File: src/rtl/muldiv_unit.sv
// muldiv_unit: iterative RV32M multiply/divide execute unit.
//
// A muldiv strobe from the decoder is accepted in IDLE. The unit then runs
// WIDTH single-bit iterations (radix-2 shift-add for multiplies, restoring
// shift-subtract for divides) on operand magnitudes. It applies the sign
// fix-up while entering DONE and presents a registered result with a
// one-cycle done pulse. Latency is fixed at WIDTH+1 cycles for every op.
//
// Ports:
//   clock   in   1      system clock, all state on rising edge
//   reset   in   1      synchronous active-high reset
//   start   in   1      muldiv strobe, sampled only in IDLE
//   funct3  in   3      RV32M operation select
//   opa     in   WIDTH  rs1 value
//   opb     in   WIDTH  rs2 value
//   busy    out  1      high in RUN and DONE (pipeline stall)
//   done    out  1      one-cycle pulse, result valid
//   result  out  WIDTH  registered result, held until next DONE
module muldiv_unit #(
  parameter int WIDTH = 32
) (
  input  logic             clock,
  input  logic             reset,
  input  logic             start,
  input  logic [2:0]       funct3,
  input  logic [WIDTH-1:0] opa,
  input  logic [WIDTH-1:0] opb,
  output logic             busy,
  output logic             done,
  output logic [WIDTH-1:0] result
);

  localparam int CW = $clog2(WIDTH) + 1;

  typedef enum logic [1:0] {
    S_IDLE = 2'd0,
    S_RUN  = 2'd1,
    S_DONE = 2'd2
  } state_e;

  state_e             state_q;
  logic [CW-1:0]      cnt_q;
  logic [2:0]         op_q;
  logic               a_neg_q;
  logic               b_neg_q;
  logic               b_zero_q;
  logic [WIDTH-1:0]   b_mag_q;
  // Shared datapath register: product {hi,lo} for multiplies,
  // {remainder, quotient/dividend} for divides.
  logic [2*WIDTH-1:0] acc_q;
  logic               busy_q;
  logic               done_q;
  logic [WIDTH-1:0]   result_q;

  logic               a_signed_s;
  logic               b_signed_s;
  logic               a_neg_s;
  logic               b_neg_s;
  logic [WIDTH-1:0]   a_mag_s;
  logic [WIDTH-1:0]   b_mag_s;
  logic [WIDTH:0]     mul_sum_s;
  logic [WIDTH+1:0]   div_trial_s;
  logic [2*WIDTH-1:0] acc_d;
  logic [2*WIDTH-1:0] prod_s;
  logic [WIDTH-1:0]   quo_s;
  logic [WIDTH-1:0]   rem_s;
  logic [WIDTH-1:0]   result_d;

  // Operand decode at accept: signedness per funct3, sign flags, magnitudes.
  always_comb begin
    a_signed_s = (funct3 == 3'b001) || (funct3 == 3'b010) ||
                 (funct3 == 3'b100) || (funct3 == 3'b110);
    b_signed_s = (funct3 == 3'b001) || (funct3 == 3'b100) ||
                 (funct3 == 3'b110);
    a_neg_s    = a_signed_s & opa[WIDTH-1];
    b_neg_s    = b_signed_s & opb[WIDTH-1];
    if (a_neg_s) begin
      a_mag_s = {WIDTH{1'b0}} - opa;
    end else begin
      a_mag_s = opa;
    end
    if (b_neg_s) begin
      b_mag_s = {WIDTH{1'b0}} - opb;
    end else begin
      b_mag_s = opb;
    end
  end

  // One iteration of shift-add (multiply) or restoring shift-subtract (divide).
  always_comb begin
    if (acc_q[0]) begin
      mul_sum_s = {1'b0, acc_q[2*WIDTH-1:WIDTH]} + {1'b0, b_mag_q};
    end else begin
      mul_sum_s = {1'b0, acc_q[2*WIDTH-1:WIDTH]};
    end
    // Two extra bits so the borrow of {rem, next dividend bit} - divisor
    // shows up in the top bit.
    div_trial_s = {1'b0, acc_q[2*WIDTH-1:WIDTH], acc_q[WIDTH-1]} -
                  {2'b00, b_mag_q};
    if (op_q[2]) begin
      if (!div_trial_s[WIDTH+1]) begin
        acc_d = {div_trial_s[WIDTH-1:0], acc_q[WIDTH-2:0], 1'b1};
      end else begin
        acc_d = {acc_q[2*WIDTH-2:0], 1'b0};
      end
    end else begin
      acc_d = {mul_sum_s, acc_q[WIDTH-1:1]};
    end
  end

  // Sign fix-up and result select, applied to the final iteration's value.
  // Signed overflow falls out naturally: |quotient| = 2^(WIDTH-1) negates to itself.
  always_comb begin
    if (a_neg_q ^ b_neg_q) begin
      prod_s = {(2*WIDTH){1'b0}} - acc_d;
    end else begin
      prod_s = acc_d;
    end
    if (b_zero_q) begin
      quo_s = {WIDTH{1'b1}};
    end else if (a_neg_q ^ b_neg_q) begin
      quo_s = {WIDTH{1'b0}} - acc_d[WIDTH-1:0];
    end else begin
      quo_s = acc_d[WIDTH-1:0];
    end
    // Divide by zero leaves |opa| here, so this also restores opa itself.
    if (a_neg_q) begin
      rem_s = {WIDTH{1'b0}} - acc_d[2*WIDTH-1:WIDTH];
    end else begin
      rem_s = acc_d[2*WIDTH-1:WIDTH];
    end
    case (op_q)
      3'b000:                 result_d = prod_s[WIDTH-1:0];
      3'b001, 3'b010, 3'b011: result_d = prod_s[2*WIDTH-1:WIDTH];
      3'b100, 3'b101:         result_d = quo_s;
      3'b110, 3'b111:         result_d = rem_s;
      default:                result_d = {WIDTH{1'b0}};
    endcase
  end

  // Control FSM with registered busy/done/result and operand latches.
  always_ff @(posedge clock) begin
    if (reset) begin
      state_q  <= S_IDLE;
      cnt_q    <= {CW{1'b0}};
      op_q     <= 3'b000;
      a_neg_q  <= 1'b0;
      b_neg_q  <= 1'b0;
      b_zero_q <= 1'b0;
      b_mag_q  <= {WIDTH{1'b0}};
      acc_q    <= {(2*WIDTH){1'b0}};
      busy_q   <= 1'b0;
      done_q   <= 1'b0;
      result_q <= {WIDTH{1'b0}};
    end else begin
      case (state_q)
        S_IDLE: begin
          done_q <= 1'b0;
          if (start) begin
            state_q  <= S_RUN;
            busy_q   <= 1'b1;
            cnt_q    <= {CW{1'b0}};
            op_q     <= funct3;
            a_neg_q  <= a_neg_s;
            b_neg_q  <= b_neg_s;
            b_zero_q <= (opb == {WIDTH{1'b0}});
            b_mag_q  <= b_mag_s;
            acc_q    <= {{WIDTH{1'b0}}, a_mag_s};
          end else begin
            busy_q <= 1'b0;
          end
        end
        S_RUN: begin
          acc_q <= acc_d;
          cnt_q <= cnt_q + CW'(1);
          if (cnt_q == CW'(WIDTH - 1)) begin
            state_q  <= S_DONE;
            done_q   <= 1'b1;
            result_q <= result_d;
          end else begin
            done_q <= 1'b0;
          end
        end
        S_DONE: begin
          state_q <= S_IDLE;
          busy_q  <= 1'b0;
          done_q  <= 1'b0;
        end
        default: begin
          state_q <= S_IDLE;
          busy_q  <= 1'b0;
          done_q  <= 1'b0;
        end
      endcase
    end
  end

  assign busy   = busy_q;
  assign done   = done_q;
  assign result = result_q;

endmodule

File: config.mk
export PLATFORM = ihp-sg13g2
export DESIGN_NAME = muldiv_unit
export DESIGN_NICKNAME = d
export VERILOG_FILES = /design/src/rtl/muldiv_unit.sv
export SDC_FILE = /design/constraint.sdc
export NUM_CORES = 1
export LEC_CHECK = 0
export BUFFER_PORTS_ARGS = -buffer_cell sg13g2_buf_2
export CAP_MARGIN = 5
export CORE_UTILIZATION = 25
export CTS_CLUSTER_DIAMETER = 60
export DETAILED_ROUTE_END_ITERATION = 8
export PLACE_DENSITY = 0.47
export SLEW_MARGIN = 20
export SYNTH_ARGS = -nofsm -noshare
export SYNTH_HDL_FRONTEND = slang
export SYNTH_SLANG_ARGS = --single-unit
File: constraint.sdc
create_clock -name clock -period 4.3 [get_ports clock]
set_clock_uncertainty 0.2 [all_clocks]
set_input_delay 0.86 -clock clock [delete_from_list [all_inputs] [get_ports clock]]
set_output_delay 0.86 -clock clock [all_outputs]
set_load 0.01 [all_outputs]
* Word-level counts from Yosys, hierarchy flattened
Index checks and enable logic that the tools add are counted.
** Word-level totals
- Bits in registers :: 144
- Input bits :: 70
- Word-level logic and storage cells :: 75
** Cells by class
- Equality and inequality tests :: 15
- Muxes and demuxes :: 20
- Bitwise logic cells :: 4
- Add/sub/neg operators :: 8
- Reductions and logical operators :: 17
** Operator list (number)
- 64-bit two-way mux :: 4
- 32-bit two-way mux :: 5
- 32-bit one-hot mux with 4 select lines :: 1
- 64-bit one-hot mux with 2 select lines :: 1
- 1-bit by 32-bit subtractor with 32-bit output, first input constant :: 4
- 1-bit by 64-bit subtractor with 64-bit output, first input constant :: 1
- 33-bit by 32-bit subtractor with 34-bit output :: 1
- 32-bit by 32-bit adder with 33-bit output :: 1
- 33-bit two-way mux :: 1
- 32-bit logical NOT :: 1
- 3-bit equality test, second input constant :: 6
- 6-bit one-hot mux with 2 select lines :: 1
- 3-bit by 2-bit equality test with 1-bit output, second input constant :: 3
- 2-bit AND reduction :: 4
- 6-bit by 1-bit adder with 6-bit output, second input constant :: 1
- 3-bit by 1-bit equality test with 1-bit output, second input constant :: 2
- 6-bit by 5-bit equality test with 1-bit output, second input constant :: 1
- 6-bit two-way mux :: 1
- 2-bit OR reduction :: 3
- 1-bit logical OR :: 5
- 2-bit two-way mux :: 2
- 2-bit inequality test, second input constant :: 2
- 2-bit one-hot mux with 2 select lines :: 1
- 3-bit logical NOT :: 1
- 9 further kinds :: 11

* Depth between registers and ports, before layout
Gate-level depths: netlist (run 1).
- Depth in word-level cells :: 8
- Gate-level depth with buffers :: 26
- Depth with buffers taken out :: 17

* Worst setup path before layout (run 1)
OpenSTA, ideal clock, no wires.
- Path kind :: input-to-reg
- From :: input port opa[1]
- To :: register acc_q[30]
- Data arrival time :: 3.199 ns
- Path slack :: 0.773 ns
- Stages :: 20
- Path buffers :: 3
- Path through :: buf_4 -> nor4_1 -> nand4_1 -> nor4_2 -> nand3b_1 -> nor3_1 -> nor2b_1 -> nand2b_2 -> or3_1 -> buf_1 -> nor3_1 -> nand2b_1 -> nor3_2 -> nand2b_1 -> or3_1 -> buf_2 -> and3_1 -> nor4_1 -> a21oi_1 -> o21ai_1
** On the way
- Longest elaborated chain between the ends :: 4
** Ends and longest elaborated chain
- from (decl) :: line 26 : input logic [WIDTH-1:0] opa,
- 1-bit by 32-bit subtractor with 32-bit output :: line 78 : a_mag_s = {WIDTH{1'b0}} - opa;
- 32-bit two-way mux :: line 77 : if (a_neg_s) begin
- 64-bit two-way mux :: line 159 : if (start) begin
- 64-bit one-hot mux with 2 select lines :: line 156 : case (state_q)
- to (signal assigned) :: line 151 : acc_q <= {(2*WIDTH){1'b0}};
- to (signal assigned) :: line 168 : acc_q <= {{WIDTH{1'b0}}, a_mag_s};
- to (decl) :: line 50 : logic [2*WIDTH-1:0] acc_q;
Every way passes these cells. The select of a mux whose other input is x is not followed.
A chain may end at the register's enable or synchronous reset.

* Final worst setup path (run 1)
- From :: register b_mag_q[1]
- To :: register result_q[16] (netlist: result[16])
** On the way
- Longest elaborated chain between the ends :: 7
- Elaborated cells on any way between the ends :: 13
- Classes of those cells :: add/sub (5); mux (8)
** Ends and longest elaborated chain
- from (decl) :: line 47 : logic [WIDTH-1:0] b_mag_q;
- from (signal assigned) :: line 150 : b_mag_q <= {WIDTH{1'b0}};
- from (signal assigned) :: line 167 : b_mag_q <= b_mag_s;
- 33-bit by 32-bit subtractor with 34-bit output :: line 98 : div_trial_s = {1'b0, acc_q[2*WIDTH-1:WIDTH], acc_q[WIDTH-1]} -
- 64-bit two-way mux :: line 101 : if (!div_trial_s[WIDTH+1]) begin
- 64-bit two-way mux * :: line 100 : if (op_q[2]) begin
- 1-bit by 32-bit subtractor with 32-bit output :: line 122 : quo_s = {WIDTH{1'b0}} - acc_d[WIDTH-1:0];
- 32-bit two-way mux :: line 121 : end else if (a_neg_q ^ b_neg_q) begin
- 32-bit two-way mux :: line 119 : if (b_zero_q) begin
- 32-bit one-hot mux with 4 select lines * :: line 132 : case (op_q)
- to (signal assigned) :: line 154 : result_q <= {WIDTH{1'b0}};
- to (signal assigned) :: line 179 : result_q <= result_d;
- to (decl) :: line 53 : logic [WIDTH-1:0] result_q;
Every way passes the cells marked *; elsewhere a longest branch is shown, timed or not.

==> results of run 1 <==
power groups by stage:
stage	registers (mW)	clock network (mW)	logic, mW
after global routing	1.95	2.40	1.14
after floorplan	1.92	0	0.803
after CTS	1.94	2.33	1.02
after detailed placement	1.96	0	1.01
after global placement	1.96	0	1.00
final	1.94	2.30	1.03
final cells by class:
type	instances	area (µm²)	area share, %
tie cells	144	1045	3.157
multi-input cells	1935	19430	58.69
clock buffers	49	2223	6.713
inverters	96	524.4	1.584
clock inverters	16	87.09	0.2631
flip-flops and latches	144	7054	21.31
repair buffers	351	2742	8.281
layout by cell type, fill, tap and decap left out, types with 26 or more instances in the layout:
cell,count
a22oi_1,56
a221oi_1,67
buf_16,49
nor2_1,321
nand4_1,30
a21o_1,34
dfrbpq_1,144
or2_1,38
mux2_1,46
and3_1,26
inv_1,111
nor4_1,42
nand3_1,66
a21oi_1,204
nand2_1,228
o21ai_1,226
buf_1,244
xnor2_1,161
tiehi,144
nor3_1,107
nand2b_1,55
buf_2,107
and2_1,41
xor2_1,59
nor2b_1,49
layer usage:
layer	track usage (%)	up-vias	routed length [µm]
Metal1	-	8881	-
Metal2	18.47	7906	43050
Metal3	11.87	527	36360
Metal4	0.2609	14	3974
Metal5	0	-	64
flip-flops by register name, summed over array words and instances, names as in the netlist:
register  cells
a_neg_q       1
result       32
op_q          3
state_q       2
acc_q        64
cnt_q         6
b_neg_q       1
busy          1
done          1
b_mag_q      32
b_zero_q      1
stage by stage:
stage / hold WS (ns) / cell area [µm²] / std cells
after global routing: 0.1217 / 33110 / 2735
final: 0.09875 / 33110 / 2735
after global placement: 0.09368 / 30750 / 2666
after detailed placement: 0.09660 / 30750 / 2666
after CTS: 0.1028 / 33060 / 2731
after floorplan: 0.07640 / 30780 / 2646
cell families (layout without fill, tap and decap cells):
logic type | after synthesis | in the layout | synth area share (%)
other | 1 | 144 | 0.02441
and+or+nand+nor | 1079 | 1079 | 31.73
DFF | 144 | 144 | 23.72
muxes | 46 | 46 | 2.807
AOI/OAI and AO/OA | 590 | 590 | 20.03
xor gates and xnor gates | 220 | 220 | 10.74
buffers and inverters | 423 | 512 | 10.95
tightest hold or removal path, stage by stage, from the launching register on:
cell	delay (ns)
dfrbpq_1	0.17
inv_1	0.03
a21oi_1	0.06
final timing paths:
path              start    endpoint  cells after the start
max          b_mag_q[1]  result[16]                     21
min                busy        busy                      2
max reg2reg  b_mag_q[1]  result[16]                     21
min reg2reg        busy        busy                      2
timing repair:
action / CTS / global route
endpoints found under the setup margin: 0 / 8
setup buffers: 0 / 4
hold buffers: 0 / 0
resized for setup: 0 / 1
endpoints found under the hold margin: 0 / 0
==> results.cfg, run 1 <==
[outcome]
status = finished, violations left
violations = fanout limit

[critical_path]
end_kind = flop
start_kind = flop
crit_buf_inv = 5
crit_type = flop to flop
critical_path_arrival_ns = 3.92
cp_data_required_time_ns = 4.29
worst-r2r-setup-slack_ns = 0.37
crit_family = simple AND/OR/NAND/NOR gates
crit_path_max_fanout = 8
critical-path-slowest-cell = dfrbpq_1
max_stage_delay_ns = 0.25
crit_path_cell_trace = nand2b_2 -> a221oi_1 -> buf_2 -> o21ai_1 -> a21o_2 -> a21o_2 -> and4_1 -> buf_2 -> nor3_2 -> a221oi_1 -> nor4_2 -> nand4_1 -> nor4_2 -> buf_1 -> buf_1 -> nand3_1 -> buf_1 -> o21ai_1 -> xnor2_1 -> a221oi_1 -> nor2_1

[global_route]
grt_usage_pct = 7.500
antenna_found_initial = 0
grt_pass1_wl_um = 124600
grt_max_degree = 17
grt-ovfl-total = 0
grt_pass1_vias = 17220

[placement]
io_buffer_count = 103
pre_cts_ws_ns = 0.08792
dp_hpwl_um = 69610
place_congestion = 0.4988

[die]
dieArea_um2 = 144300
die_w_um = 379.9
initial_utilization_pct = 25.37
nWellTaps = 0
fp.dieH_um = 379.9
ios = 104
core_um2 = 117200
rows = 90

[logic_synthesis]
yosysTopAreaCell = dfrbpq_1
yosys_warnings = 1
yosys.area.top_type_share_pct = 23.72
yosys-top-cells-count = nor2_1 (321), buf_1 (245), nand2_1 (228)
synth_ff_type = dfrbpq_1
synth-seq-cells = 144
netlist_top_cells_area = dfrbpq_1 (24%), xnor2_1 (7.9%), nor2_1 (7.8%)
seq_area_frac_synth_pct = 23.72
syn-cell-area_um2 = 29740
netlist_instances = 2503
syn_avg_cell_area_um2 = 11.88
ys_types = 38
yosysMostFrequentCell = nor2_1

[clock_tree]
path_clk_slew_ns = 0.02
clkLatencyLatePin_ns = 0.32
h-tree-depth = 5
numClockSinks = 144
root_buffer = buf_16
cts_buffer_depth = 3
cts_tree = done
numCtsBuffers = 49

[drt]
drcViolationCount = 0
first_iter_violations = 1074
vias = 17330
ant_nets = 0
via_per_inst = 6.336
avgRoutedWirePerCell_um = 30.51
routed_wl_um = 83460
firstDrtPassIters = 5

[timing]
slew_headroom_pct = 69.36
finalSetupTns_ns = 0
rsz0062_at_grt = false
worst_pin_slew_ns = 0.7682
finalHoldViolCount = 0
clock.fmax_ghz = 0.2544
drv_fanout = 1
fin_crit_sh_pct = 91.40
min_period_ns = 3.930
worst_slack_ns = 0.3699
setup_viol = 0
report.final.slew_viol_count = 0

[final_layout]
area_delta_synth_final_pct = 11.32
antennaDiodeCount = 0
fillCellCount = 8262
postLayoutCoreUtil_pct = 28.24
fin_nets = 2791
final_layout_size_suffix_gt1_share_pct = 6.618

[pwr]
p_seq_share_pct = 36.9
p_int_mw = 3.927
switching_share_pct = 25.42
p_total_mw = 5.272
combPwrFrac_pct = 19.5
clkPwrFrac_pct = 43.7
p_leak_nw = 5351
peakVddDrop_mv = 10.66
switchingPower_mw = 1.340
power_density_nw_per_um2 = 159.2

[hold_path]
hp-class = flop to flop

[job]
maxCapViolations = 0
No activity file was read; power rests on OpenSTA's default activity.
==> run 2: changes to the inputs <==
BUFFER_PORTS_ARGS = not set   (was -buffer_cell sg13g2_buf_2)
DONT_BUFFER_PORTS = 1   (was not set)
PLACE_DENSITY = not set   (was 0.47)
==> run 2 against run 1 <==
Sequential power barely moved. Critical endpoint is now result[30]. Via count fell by 3.5%. Worst setup slack improved by 0.0036 ns. Power fell by 1.6%. The run still ends with fanout limit unresolved. Final cell count fell by 5.1%. Clock power barely moved. Non-clock buffer count fell by 140. Hold slack improved by 0.0076 ns. Register-to-register slack barely moved. Global-route usage fell by 0.65 points. Critical path type unchanged. Flip-flop and latch count did not move. Count of clock-buffer cells in the layout did not move.
==> results.cfg, run 2 (same netlist as run 1, synthesis figures left out) <==
[outcome]
status = finished, violations left
violations = fanout limit

[die]
fp.dieH_um = 379.9
die_w_um = 379.9
ios = 104
core_um2 = 117200
dieArea_um2 = 144300
initial_utilization_pct = 25.37
nWellTaps = 0
rows = 90

[timing]
slew_headroom_pct = 61.88
rsz0062_at_grt = false
min_period_ns = 3.927
drv_fanout = 1
fin_crit_sh_pct = 91.32
worst_pin_slew_ns = 0.9559
finalHoldViolCount = 0
finalSetupTns_ns = 0
setup_viol = 0
report.final.slew_viol_count = 0
clock.fmax_ghz = 0.2547

[global_route]
grt_pass1_vias = 16540
antenna_found_initial = 0
grt-ovfl-total = 0
grt_max_degree = 102
grt_pass1_wl_um = 115400
grt_usage_pct = 6.849

[critical_path]
crit_type = flop to flop
crit_path_cell_trace = nor2b_2 -> a21oi_1 -> o21ai_1 -> nand3b_1 -> nor2b_1 -> and4_1 -> buf_2 -> or4_1 -> nand4_1 -> nor4_1 -> nand4_1 -> nor4_2 -> nand3_1 -> buf_1 -> nor3_2 -> a21oi_1 -> xor2_1 -> a221oi_1 -> nor2_1
max_stage_delay_ns = 0.33
worst-r2r-setup-slack_ns = 0.37
crit_path_max_fanout = 8
critical-path-slowest-cell = nor2b_1
timing.rr.start = b_mag_q[29]
start_kind = flop
end_kind = flop
reg2reg_to = result[30]
crit_family = simple AND/OR/NAND/NOR gates
r2r_cells = 19
critical_path_arrival_ns = 3.90
cp_data_required_time_ns = 4.28
crit_buf_inv = 2

[final_layout]
layout_common_cells = nor2_1 (321), nand2_1 (228), o21ai_1 (226)
fillCellCount = 8169
antennaDiodeCount = 0
fin_nets = 2651
register_area_um2 = 7054
final_layout_size_suffix_gt1_share_pct = 2.967
largest_register = acc_q
postLayoutCoreUtil_pct = 27.20
area_delta_synth_final_pct = 7.242
multi_input_area_um2 = 19420
final_common_cell = nor2_1
final_cell_area_um2 = 31890
largest_register_ffs = 64

[drt]
routed_wl_um = 76680
route.metal3.wl_um = 33410
vias = 16730
drcViolationCount = 0
ant_nets = 0
metal4_length_um = 4315
first_iter_violations = 1078
avgRoutedWirePerCell_um = 29.55
wl_metal2_um = 38960
firstDrtPassIters = 5
via_per_inst = 6.446

[clock_tree]
cts_tree = done
numClockSinks = 144
path_clk_slew_ns = 0.02
numCtsBuffers = 49
clkLatencyLatePin_ns = 0.30
root_buffer = buf_16
h-tree-depth = 5
cts_buffer_depth = 3

[hold_path]
hp-class = flop to flop
hold_start = acc_q[19]
hold_path_end = acc_q[19]
min_path_cells = 2

[job]
maxCapViolations = 0

[pwr]
p_leak_nw = 5440
power_density_nw_per_um2 = 162.6
peakVddDrop_mv = 9.367

[placement]
io_buffer_count = 0
dp_hpwl_um = 63120
place_congestion = 0.5040
dpl_cell_area_um2 = 29570
==> run 2: changes by cell type in the layout (fill, tap and decap cells not counted) <==
cell / delta
buf_1: -37
buf_2: -103
nor4_1: +1
nor4_2: -1
==> run 2: worst max path at each step <==
| stage | from | end | slack, ns | depth (start not counted) |
|---|---|---|---|---|
| 3_5_place_dp | opa[1] | acc_q[30] | 0.34 | 17 |
| 5_1_grt | b_mag_q[29] | result[30] | 0.07 | 19 |
| 6_report | b_mag_q[29] | result[30] | 0.37 | 19 |
| 3_3_place_gp | opb[0] | b_mag_q[31] | 0.37 | 17 |
| 2_1_floorplan | opa[1] | acc_q[30] | 0.77 | 20 |
| 4_1_cts | b_mag_q[1] | result[29] | 0.43 | 18 |
==> run 2: power breakdown <==
part | switching [mW] | internal, mW
sequential | 0.0511 | 1.90
combinational | 0.597 | 0.346
clock | 0.632 | 1.66
==> run 2: final cells by class <==
type | instances | area share, %
Timing Repair Buffer | 211 | 4.824
Multi-Input combinational cell | 1935 | 60.89
Sequential cell | 144 | 22.12
Clock buffer | 49 | 6.969
Clock inverter | 16 | 0.2731
Tie cell | 144 | 3.277
Inverter | 96 | 1.644
==> run 2: worst reg2reg max path: stages (launching register included) <==
cell	delay, ns
dfrbpq_1	0.26
nor2b_2	0.18
a21oi_1	0.09
o21ai_1	0.15
nand3b_1	0.11
nor2b_1	0.33
and4_1	0.34
buf_2	0.16
or4_1	0.10
nand4_1	0.16
nor4_1	0.27
nand4_1	0.25
nor4_2	0.24
nand3_1	0.16
buf_1	0.16
nor3_2	0.17
a21oi_1	0.11
xor2_1	0.12
a221oi_1	0.19
nor2_1	0.06
==> run 2: stage by stage <==
| step | hold slack (ns) | instances | worst slack, ns | power (mW) |
|---|---|---|---|---|
| 6_report | 0.1064 | 2595 | 0.3734 | 5.187 |
| 5_1_grt | 0.1263 | 2595 | 0.06672 | 5.378 |
| 4_1_cts | 0.1073 | 2593 | 0.4301 | 5.185 |
| 3_5_place_dp | 0.1013 | 2528 | 0.3438 | 2.881 |
| 3_3_place_gp | 0.09296 | 2528 | 0.3715 | 2.871 |
| 2_1_floorplan | 0.07640 | 2646 | 0.7731 | 2.723 |
==> run 2: what timing repair did <==
item / 4_1_cts / 5_1_grt
gates resized for setup: 0 / 0
endpoints found under the setup margin: 0 / 5
setup buffers: 0 / 2
hold buffers: 0 / 0
==> run 2: routing by layer <==
metal   vias up  GRT usage, %  share of wire [%]
Metal2     7595         16.68                 51
Metal1     8594             -                  -
Metal3      538         10.86                 44
Metal4        0        0.3943                5.6
Metal5        -             0                  0
==> run 3: changes to the inputs <==
CORE_MARGIN = 20   (was not set)
CTS_BUF_LIST = sg13g2_buf_2   (was not set)
==> run 3 against run 2 <==
The flow still finishes with violations (fanout limit). Critical path depth rose by 2. Core utilization fell by 1.4 points. Routed wire length rose by 0.19%. Final area fell by 5.3%. Final cell count rose by 0.46%. Worst setup slack got worse by 0.017 ns. Non-clock buffer count rose by 12.
==> results.cfg, run 3 (same netlist as run 1, synthesis figures left out) <==
[outcome]
status = finished, violations left
violations = fanout limit

[final_layout]
area_delta_synth_final_pct = 1.580
layout_common_cells = nor2_1 (321), nand2_1 (228), o21ai_1 (226)
final_common_cell = nor2_1
fin_nets = 2663
largest_register_ffs = 64
antennaDiodeCount = 0
largest_register = acc_q
instances_no_fill = 2607
final_layout_size_suffix_gt1_share_pct = 2.954

[timing]
slew_headroom_pct = 60.31
drv_fanout = 1
report.final.slew_viol_count = 0
min_period_ns = 3.944
holdWs_ns = 0.1109
fin_crit_sh_pct = 91.72
worst_pin_slew_ns = 0.9952
clock.fmax_ghz = 0.2536
setup_viol = 0
rsz0062_at_grt = false
finalSetupTns_ns = 0
finalHoldViolCount = 0

[clock_tree]
clkLatencyLatePin_ns = 0.53
cts_buffer_depth = 3
path_clk_slew_ns = 0.06
cts_hold_buf = 0
numClockSinks = 144
cts_tree = done
h-tree-depth = 5
numCtsBuffers = 49
root_buffer = buf_2

[critical_path]
crit_path_cell_trace = inv_1 -> a221oi_1 -> a221oi_1 -> o21ai_1 -> o21ai_1 -> and2_1 -> buf_1 -> nor2_1 -> buf_1 -> buf_1 -> nor2_1 -> a21oi_1 -> and4_1 -> nor4_2 -> nand3_1 -> buf_1 -> nor3_2 -> a21oi_1 -> xor2_1 -> a221oi_1 -> nor2_1
end_kind = flop
r2r_cells = 21
crit_path_max_fanout = 7
critical_path_arrival_ns = 4.12
start_kind = flop
cp_data_required_time_ns = 4.47
crit_buf_inv = 5
crit_family = simple AND/OR/NAND/NOR gates
crit_top_cell = buf_1
critical-path-slowest-cell = o21ai_1
crit_type = flop to flop
max_stage_delay_ns = 0.38
cp.depth = 21

[global_route]
grt_max_degree = 102
grt_usage_pct = 6.690
grt_pass1_wl_um = 116100
antenna_found_initial = 1
grt-ovfl-total = 0
grt_pass1_vias = 16600

[drt]
routed_wl_um = 76830
drcViolationCount = 0
vias = 16820
wl_metal2_um = 39420
firstDrtPassIters = 5
avgRoutedWirePerCell_um = 29.47
metal4_length_um = 3706
via_per_inst = 6.452
route.metal3.wl_um = 33630
first_iter_violations = 1182
ant_nets = 0

[pwr]
peakVddDrop_mv = 2.021
power_density_nw_per_um2 = 115.9
p_leak_nw = 5485

[die]
fp.dieH_um = 384.9
rows = 90
core_um2 = 117200
die_w_um = 384.9
initial_utilization_pct = 25.37
nWellTaps = 0
ios = 104
dieArea_um2 = 148200

[placement]
io_buffer_count = 0
place_inst = 2538
place_congestion = 0.5161
dp_hpwl_um = 63430

[hold_path]
hp-class = flop to flop
min_path_cells = 2

[job]
maxCapViolations = 0
-- run 3: changes by cell type in the layout (fill, tap and decap cells not counted), sizes merged --
cell	change
buf	+12
-- run 3: power breakdown --
| part | internal, mW | switching [mW] |
|---|---|---|
| Combinational | 0.350 | 0.605 |
| Sequential | 1.87 | 0.0490 |
| Clock | 0.237 | 0.382 |
-- run 3: metrics by stage --
stage / power, mW / util (%) / worst slack [ns] / cell area, µm²
after floorplan: 2.723 / - / 0.7731 / 30780
after global placement: 2.877 / 25.28 / 0.2833 / 29640
after detailed placement: 2.886 / 25.28 / 0.2422 / 29640
after CTS: 3.490 / 25.74 / 0.2853 / 30180
after global routing: 3.683 / 25.77 / 0.01889 / 30210
final: 3.502 / 25.77 / 0.3561 / 30210
-- run 3: path summary, 6_finish.rpt --
| kind | to | start | slack, ns |
|---|---|---|---|
| hold / removal | acc_q[30] | acc_q[30] | 0.11 |
| setup / recovery | result[30] | acc_q[55] | 0.36 |
| setup reg to reg | result[30] | acc_q[55] | 0.36 |
| hold reg to reg | acc_q[30] | acc_q[30] | 0.11 |
-- run 3: tightest hold or removal path: cells and delay by family (launching register included) --
kind | cells | cell delay (ns)
flip-flops | 1 | 0.20
AND/OR/NAND/NOR | 1 | 0.04
AO/OA/AOI/OAI | 1 | 0.04
-- run 3: routing by layer --
metal / track usage, % / share of wire (%)
Metal4: 0.1019 / 4.8
Metal5: 0 / 0.10
Metal2: 16.56 / 51
Metal3: 10.68 / 44
-- run 3: what timing repair did --
action                     CTS  global route
setup buffers                0             4
gates resized for setup      0             1
setup endpoints to repair    0             7
-- run 3: area by class of cell --
type,count,area [µm²]
Clock buffer,49,444.5
Multi-Input combinational cell,1935,19430
Inverter,96,524.4
Sequential cell,144,7054
Clock inverter,16,87.09
Tie cell,144,1045
Fill cell,8304,87040
Timing Repair Buffer,223,1629
